File: config.mk
export PLATFORM = ihp-sg13g2
export DESIGN_NAME = gal_olmc_array
export DESIGN_NICKNAME = d
export VERILOG_FILES = /design/src/rtl/gal_pkg.sv /design/src/rtl/pal_plane.sv /design/src/rtl/gal_olmc_array.sv
export SDC_FILE = /design/constraint.sdc
export NUM_CORES = 1
export LEC_CHECK = 0
export BUFFER_PORTS_ARGS = -buffer_cell sg13g2_buf_2
export CORE_MARGIN = 22
export CORE_UTILIZATION = 45
export DETAILED_ROUTE_END_ITERATION = 12
export GPL_TIMING_DRIVEN = 0
export PLACE_DENSITY = 0.75
export RECOVER_POWER = 50
export SLEW_MARGIN = 20
export SYNTH_ARGS = -nofsm -noshare
export SYNTH_HDL_FRONTEND = slang
export SYNTH_HIERARCHICAL = 1
export SYNTH_SLANG_ARGS = --single-unit
File: constraint.sdc
create_clock -name CLK -period 16.1 [get_ports CLK]
set_input_delay 0.805 -clock CLK [delete_from_list [all_inputs] [get_ports CLK]]
set_output_delay 0.805 -clock CLK [all_outputs]
set_load 0.005 [all_outputs]
File: src/rtl/gal_pkg.sv
// GAL-style OLMC array: mode codes and config frame layout.
// Frame bit k (0 = first sent) ends up at shadow[CFG_BITS-1-k].
package gal_pkg;

  localparam logic [1:0] MODE_COMB     = 2'b00;
  localparam logic [1:0] MODE_COMB_INV = 2'b01;
  localparam logic [1:0] MODE_REG      = 2'b10;
  localparam logic [1:0] MODE_REG_INV  = 2'b11;

  function automatic int cfg_bits(
    input int n,
    input int m,
    input int p
  );
    return 2*p*(n+m) + m*p + 2*m;
  endfunction

  // l = 2*s selects signal s true, l = 2*s+1 its complement
  function automatic int and_pos(
    input int n,
    input int m,
    input int p,
    input int t,
    input int l
  );
    return cfg_bits(n, m, p) - 1 - (t*2*(n+m) + l);
  endfunction

  function automatic int or_pos(
    input int n,
    input int m,
    input int p,
    input int o,
    input int t
  );
    return cfg_bits(n, m, p) - 1 - (2*p*(n+m) + o*p + t);
  endfunction

  // position of the mode MSB; the LSB sits one below
  function automatic int mode_pos(
    input int n,
    input int m,
    input int p,
    input int o
  );
    return cfg_bits(n, m, p) - 1 - (2*p*(n+m) + m*p + 2*o);
  endfunction

endpackage

File: src/rtl/pal_plane.sv
// Programmable AND/OR plane: product terms over true/complement
// literals, then per-output OR of selected terms.
module pal_plane
  import gal_pkg::*;
#(
  parameter int N = 8,
  parameter int M = 4,
  parameter int P = 14
) (
  input  logic [N+M-1:0]                lits,
  input  logic [P-1:0][2*(N+M)-1:0]     and_cfg,
  input  logic [M-1:0][P-1:0]           or_cfg,
  output logic [M-1:0]                  sums
);

  localparam int L = N + M;

  logic [2*L-1:0] lit_pair;
  logic [P-1:0]   terms;

  always_comb begin
    lit_pair = '0;
    for (int s = 0; s < L; s++) begin
      lit_pair[2*s]   = lits[s];
      lit_pair[2*s+1] = ~lits[s];
    end
  end

  // an empty term is 0; x & ~x also falls out as 0
  always_comb begin
    terms = '0;
    for (int t = 0; t < P; t++) begin
      terms[t] = (|and_cfg[t])
               & (&(~and_cfg[t] | lit_pair));
    end
  end

  always_comb begin
    sums = '0;
    for (int o = 0; o < M; o++) begin
      sums[o] = |(or_cfg[o] & terms);
    end
  end

endmodule

File: src/rtl/gal_olmc_array.sv
// Serially configured GAL-style array: config shifter, frame
// counter, active config and output macrocells.
module gal_olmc_array
  import gal_pkg::*;
#(
  parameter int N = 8,
  parameter int M = 4,
  parameter int P = 14
) (
  input  logic         CLK,
  input  logic         RES,
  input  logic         EN,
  input  logic         CFG_EN,
  input  logic         CFG,
  output logic         CFG_OUT,
  output logic         CFG_VALID,
  input  logic [N-1:0] INPUT_VARS,
  output logic [M-1:0] OUTPUT_VALS
);

  localparam int CFG_BITS = cfg_bits(N, M, P);
  localparam int L        = N + M;
  localparam int CW       = $clog2(CFG_BITS);
  localparam logic [CW-1:0] LAST = CW'(CFG_BITS - 1);

  logic [CFG_BITS-1:0]      shadow;
  logic [CFG_BITS-1:0]      active;
  logic [CW-1:0]            cnt;
  logic                     pend;
  logic                     valid;
  logic [M-1:0]             q;
  logic [M-1:0]             sums;
  logic [M-1:0]             y;
  logic [P-1:0][2*L-1:0]    and_cfg;
  logic [M-1:0][P-1:0]      or_cfg;
  logic [M-1:0][1:0]        mode;

  always_ff @(posedge CLK or posedge RES) begin
    if (RES) begin
      shadow <= '0;
      cnt    <= '0;
      pend   <= 1'b0;
    end else begin
      pend <= CFG_EN && (cnt == LAST);
      if (CFG_EN) begin
        shadow <= {shadow[CFG_BITS-2:0], CFG};
        cnt    <= (cnt == LAST) ? '0 : cnt + CW'(1);
      end
    end
  end

  // frame is committed the cycle after its last bit
  always_ff @(posedge CLK or posedge RES) begin
    if (RES) begin
      active <= '0;
      valid  <= 1'b0;
    end else if (pend) begin
      active <= shadow;
      valid  <= 1'b1;
    end
  end

  always_ff @(posedge CLK or posedge RES) begin
    if (RES) begin
      q <= '0;
    end else if (EN) begin
      q <= sums;
    end
  end

  for (genvar t = 0; t < P; t++) begin : g_and
    for (genvar l = 0; l < 2*L; l++) begin : g_lit
      assign and_cfg[t][l] =
        active[and_pos(N, M, P, t, l)];
    end
  end

  for (genvar o = 0; o < M; o++) begin : g_out
    for (genvar t = 0; t < P; t++) begin : g_or
      assign or_cfg[o][t] =
        active[or_pos(N, M, P, o, t)];
    end
    assign mode[o] = {
      active[mode_pos(N, M, P, o)],
      active[mode_pos(N, M, P, o) - 1]
    };
  end

  pal_plane #(
    .N (N),
    .M (M),
    .P (P)
  ) u_plane (
    .lits    ({q, INPUT_VARS}),
    .and_cfg (and_cfg),
    .or_cfg  (or_cfg),
    .sums    (sums)
  );

  always_comb begin
    y = '0;
    for (int o = 0; o < M; o++) begin
      unique case (mode[o])
        MODE_COMB:     y[o] = sums[o];
        MODE_COMB_INV: y[o] = ~sums[o];
        MODE_REG:      y[o] = q[o];
        MODE_REG_INV:  y[o] = ~q[o];
      endcase
    end
  end

  assign OUTPUT_VALS = valid ? y : '0;
  assign CFG_VALID   = valid;
  assign CFG_OUT     = shadow[CFG_BITS-1];

endmodule

==> results.md, run 1 <==
* Outcome: finished, violations left
* Failing checks: max-fanout violations
* Yosys warns at 4
* Worst hold stages at 1
* Slew headroom at 68.25%
* Vias in the first global route at 21630
* Initial DRC count at 1120
* Clk pwr share at 37.2%
* Final Max Tran Viols at 0
* Setup Buffers After CTS at 0
* Class of the most critical setup path: primary input to output port
* Final ANT Viol Nets at 0
* GP Congestion at 0.4740
* Reg2Reg Setup Slack at 13.14 ns
* CTS resizes at 0
* Fmax at 226.5 MHz
* Min-Delay Startpoint: cnt[2]
* Cts bufs inserted at 119
* Worst min path class: register to register
* Syn Area/Cell at 27.30 µm²
* Die H at 417.5 µm
* Ant. Diodes at 0
* Via density per instance at 7.518
* Post-Syn Nets at 2312
* Net Switching at 673.2 µW
* Worst-Margin Slew at 0.7962 ns
* Share of cells above drive strength 1 at 6.711%
* Tcrit/Tclk final at 27.43%
* WHS at 0.2965 ns
* Hold buffers post-CTS at 0
* PortBufs at 8
* Sequential share of the synthesized area at 63.61%
* Largest net degree at the start of global routing at 17
* Rows at 98
* Crit path DAT at 3.61 ns
* Fin Clk Skew at 0.008164 ns
* Drt wl/cell at 41.64 µm
* Die width at 417.5 µm
* Synth cell types at 34
* Critical path endpoint category: output port
* DP HPWL at 80890 µm
* Most common cell after layout, fill and taps aside: mux2_1
* Worst R2R End: q[2]
* First-pass GRT wire length at 168600 µm
* Core ar. at 138200 µm²
* CTS tree: built
* Final Power at 4694 µW
* Clk slew on worst S/H paths at 0.02 ns
* Area Growth Syn to Fin at 11.92%
* PD cells at 66.81 nW/µm²
* Fin nets at 2686
* Commonest cells after routing, fill and taps aside: mux2_1 (911), dfrbpq_1 (815), buf_1 (347)
* Total GRT Usage at 8.353%
* Max-fanout violation count at 1
* H-Tree Depth at 4
* Clock Sink Count at 815
* Flops & latches, synth at 815
* RSZ-0062 raised after global routing: no
* Root Buffer: buf_16
* Cell Area, Synth at 62770 µm²
* Startpoint Class: primary input
* Sw Ratio at 14.34%
* VDD IR max at 1.966 mV
* Remaining DRCs at 0
* Initial Utilization at 45.43%
* Io pins at 19
* Critical Path Slowest Stage Cell: buf_1
* Final wirelength at 111700 µm
* Antenna violations before repair at 1
* Metal4 routed WL at 4481 µm
* End of the worst hold path: cnt[2]
* Worst reg2reg path depth at 11
* Worst-skew pair later-pin latency at 0.35 ns
* Router iterations before antenna repair at 5
* Die Area at 174300 µm²
* Flop pwr share at 60.0%
* Crit-path max FO at 8
* Min Tclk post-route at 4.416 ns
* Int Power at 4016 µW
* CP cell instances: buf_16, buf_1, buf_8, buf_1, inv_1, a221oi_1, nand4_1, nor3_1, nor4_1, nand4_1, mux2_1, xnor2_1, nor2b_1, buf_2
* Vias at 20160
* Reg-to-Reg Start: q[2]
* Tapcells inserted at 0
* Logic pwr share at 2.8%
* Grt ovf at 0
* Final setup vio count at 0
* Metal3 WL at 51010 µm
* Leakage at 4.818 µW
* Metal2 WL at 56160 µm
* Post-synthesis cell count at 2299
* CP peak stage delay at 0.49 ns
* CTS Buffer Depth at 3
* Required time worst endpoint at 15.29 ns
* Final hold vios at 0
* Total of max-cap violations at 0
[per-layer routing]
layer	vias up	part of all wire, %	GRT usage [%]
Metal4	6	4.0	0.6537
Metal2	9804	50	19.73
Metal3	465	46	13.67
Metal5	-	0.0081	0
Metal1	9889	-	-
[per-stage QoR]
step                TNS (ns)  cells  utilization (%)  instance area, µm²  worst slack (ns)
floorplan                  0   2299                -               62770             1.433
global placement    -2056.43   2307            45.49               62840            -3.046
detailed placement         0   2552            46.77               64620             11.61
global route               0   2682            50.85               70260             11.36
CTS                        0   2682            51.01               70480             11.59
finish                     0   2682            50.85               70260             11.68
[power by group through the flow]
| stage | Sequential (µW) | Combinational (µW) | Clock [µW] |
|---|---|---|---|
| 3_3_place_gp | 2990 | 115 | 0 |
| 4_1_cts | 2820 | 135 | 1750 |
| 6_report | 2820 | 131 | 1750 |
| 3_5_place_dp | 2840 | 134 | 0 |
| 5_1_grt | 2820 | 141 | 1820 |
| 2_1_floorplan | 2950 | 93.9 | 0 |
[synth_stat cells (all sizes together)]
cell type  count  area share (%)
a21oi          6           0.087
a221oi        24            0.55
a22oi          9            0.16
and2           9            0.13
and3           1           0.020
and4           8            0.18
buf          126             2.9
dfrbpq       815              64
inv           48            0.42
mux2         917              27
nand2         34            0.40
nand2b        19            0.27
nand3          9            0.13
nand4         31            0.54
nor2          17            0.21
nor2b         17            0.25
nor3          36            0.52
nor4         139             2.5
o21ai         15            0.22
or2            7            0.10
or4            2           0.046
xnor2          8            0.18
xor2           2           0.046
[cells by family (layout without fill, tap and decap cells)]
kind of cell	Yosys count	count (layout)	share of synthesized area, %
buffers and inverters	174	557	3.272
AO/OA/AOI/OAI	54	54	1.014
flip-flops	815	815	63.61
XOR/XNOR	10	10	0.2312
AND/OR/NAND/NOR	329	329	5.353
multiplexers	917	917	26.52
[sequential cells by signal, summed over array words and instances, names as in the netlist]
| register | flops |
|---|---|
| CFG_VALID | 1 |
| shadow | 400 |
| q | 4 |
| cnt | 9 |
| active | 400 |
| pend | 1 |
[worst max-delay path, delay by kind of cell]
| kind | cells | cell delay (ns) |
|---|---|---|
| AND/OR/NAND/NOR | 5 | 1.05 |
| AO/OA/AOI/OAI | 1 | 0.19 |
| buffers and inverters | 6 | 1.36 |
| XOR/XNOR | 1 | 0.07 |
| multiplexers | 1 | 0.14 |
[layout make-up]
cell class              count  area, µm²
fillers                  6910      67900
flip-flops and latches    815      39930
multi-input cells        1310      20780
clock buffers             129       5851
repair buffers            253       1851
plain buffers             126       1580
inverters                  48      264.9
clock inverters             1      5.443
[how the worst max path moves through the flow]
stage / start / endpoint / slack [ns] / depth (start not counted)
after global placement: RES / cnt[5] / -3.05 / 2
after CTS: INPUT_VARS[1] / OUTPUT_VALS[0] / 11.59 / 14
final: INPUT_VARS[5] / OUTPUT_VALS[3] / 11.68 / 14
after floorplan: RES / CFG_VALID / 1.43 / 1
after detailed placement: INPUT_VARS[1] / OUTPUT_VALS[0] / 11.61 / 14
after global routing: INPUT_VARS[1] / OUTPUT_VALS[3] / 11.36 / 14
(Power assumes the default switching activity.)
==> inputs of run 2 (changes only) <==
==> constraint.sdc (replaced) <==
create_clock -name CLK -period 4.6 [get_ports CLK]
set_input_delay 0.23 -clock CLK [delete_from_list [all_inputs] [get_ports CLK]]
set_output_delay 0.23 -clock CLK [all_outputs]
set_load 0.005 [all_outputs]
==> run 2 against run 1 <==
Compared with the run above:
- the flow still finishes with violations (max-fanout violations)
- global-route usage barely moved
- cell area barely moved
- combinational power rose to 3.5 times the previous value
- total power rose to 3.5 times the previous value
- flip-flop and latch count did not move
- first-iteration DRC count fell by 1.4%
- critical path depth did not move
- worst hold slack got worse by 0.13 ns
- die area did not move
- largest cell class unchanged
- largest power group unchanged
==> results.md, run 2 (synthesis results as in run 1) <==
* Outcome: finished, violations left
* Failing checks: max-fanout violations
* PortBufs at 8
* Router iterations before antenna repair at 5
* H-Tree Depth at 4
* Leakage at 4.828 µW
* Remaining DRCs at 0
* Die H at 417.5 µm
* Drt wl/cell at 41.54 µm
* VDD IR max at 2.628 mV
* Non-filler instance count after layout at 2680
* Tapcells inserted at 0
* Crit path DAT at 3.44 ns
* Via density per instance at 7.512
* Vias at 20130
* Critical Path Slowest Stage Cell: buf_1
* Slew headroom at 70.28%
* Fmax at 272.6 MHz
* Worst Path Buf+Inv at 5
* Max-fanout violation count at 1
* Total of max-cap violations at 0
* Largest delay share family, worst path: buffers and inverters
* Grt ovf at 0
* Min Tclk post-route at 3.668 ns
* CTS resizes at 0
* WHS at 0.1707 ns
* Critical path endpoint category: output port
* Cts bufs inserted at 119
* CP peak stage delay at 0.45 ns
* Antenna violations before repair at 0
* Crit-path max FO at 8
* Die width at 417.5 µm
* Initial DRC count at 1104
* Final wirelength at 111300 µm
* Root Buffer: buf_16
* Io pins at 19
* CP cell instances: buf_8, buf_1, buf_8, buf_1, mux2_1, nor4_1, nand2_1, nor3_1, nor4_1, nand4_1, mux2_1, xnor2_1, nor2b_1, buf_2
* CTS Buffer Depth at 3
* PD cells at 233.6 nW/µm²
* Final Max Tran Viols at 0
* Commonest cells after routing, fill and taps aside: mux2_1 (911), dfrbpq_1 (815), buf_1 (338)
* Fin nets at 2684
* Rows at 98
* GP Congestion at 0.4652
* Metal2 WL at 58330 µm
* Worst min path class: primary input to register
* Most common cell after layout, fill and taps aside: mux2_1
* Biggest regs: active x400, shadow x400, cnt x9
* Setup tns final at 0 ns
* Fillcell total at 6859
* Largest net degree at the start of global routing at 17
* CTS tree: built
* Placed cells at 2549
* Clk slew on worst S/H paths at 0.02 ns
* Worst-skew pair later-pin latency at 0.36 ns
* DP HPWL at 81670 µm
* First-pass GRT wire length at 167700 µm
* RSZ-0062 raised after global routing: no
* Final setup vio count at 0
* Final hold vios at 0
* Class of the most critical setup path: register to output port
* Metal4 routed WL at 4109 µm
* Share of cells above drive strength 1 at 6.978%
* Fin Clk Skew at 0.01379 ns
* Total GRT Usage at 8.315%
* Startpoint Class: register
* Initial Utilization at 45.43%
* Clock Sink Count at 815
* Tcrit/Tclk final at 79.75%
* Worst-Margin Slew at 0.7451 ns
* Required time worst endpoint at 4.37 ns
* Reg2Reg Setup Slack at 1.69 ns
* Ant. Diodes at 0
* Metal3 WL at 48730 µm
* Vias in the first global route at 21430
* Die Area at 174300 µm²
* Core ar. at 138200 µm²
* Final ANT Viol Nets at 0
* Area Growth Syn to Fin at 11.94%
## run 2: power breakdown
| part | switching [µW] | internal [µW] | total [µW] |
|---|---|---|---|
| sequential | 71.0 | 9790 | 9860 |
| combinational | 252 | 205 | 458 |
| clock | 2030 | 4060 | 6100 |
## run 2: area by class of cell
class | instances | area (µm²) | share of cell area [%]
Sequential cell | 815 | 39930 | 56.82
Multi-Input combinational cell | 1310 | 20780 | 29.57
Clock buffer | 129 | 5851 | 8.328
Timing Repair Buffer | 251 | 1840 | 2.618
Buffer | 126 | 1597 | 2.272
Inverter | 48 | 270.3 | 0.3847
Clock inverter | 1 | 5.443 | 0.007747
## run 2: per-stage QoR
step	setup WS [ns]	cell area [µm²]	power [µW]	utilization [%]
after floorplan	0.6975	62780	10320	-
after global placement	-0.8943	62850	10450	45.49
after detailed placement	1.071	64610	10400	46.76
after CTS	0.8041	70480	16440	51.01
after global routing	0.5798	70270	16710	50.86
final	0.9316	70270	16410	50.86
## run 2: worst register-to-register path: cells and delay by family, from the launching register on
family,cells,stage delay (ns)
buf+inv,4,1.12
simple gates,5,1.08
mux,2,0.40
flops,1,0.21
## run 2: worst paths after layout
check,from,endpoint,cells past startpoint
worst min register to register,cnt[1],cnt[1],1
worst min-delay path,EN,q[2],2
min in group asynchronous,RES,shadow[57],5
max in group asynchronous,RES,active[294],8
worst max register to register,q[2],q[0],11
worst max-delay path,q[2],OUTPUT_VALS[0],14
## run 2: layer usage
metal	global-route usage (%)	vias up	share of wire (%)
Metal2	20.54	9698	52
Metal5	0	-	0.14
Metal1	-	9897	-
Metal3	13.08	520	44
Metal4	0.4043	18	3.7
## run 2: timing repair
| item | in CTS | in global routing |
|---|---|---|
| setup buffers | 0 | 0 |
| endpoints found under the hold margin | 1 | 0 |
| setup endpoints to repair | 0 | 0 |
| hold buffers | 1 | 0 |
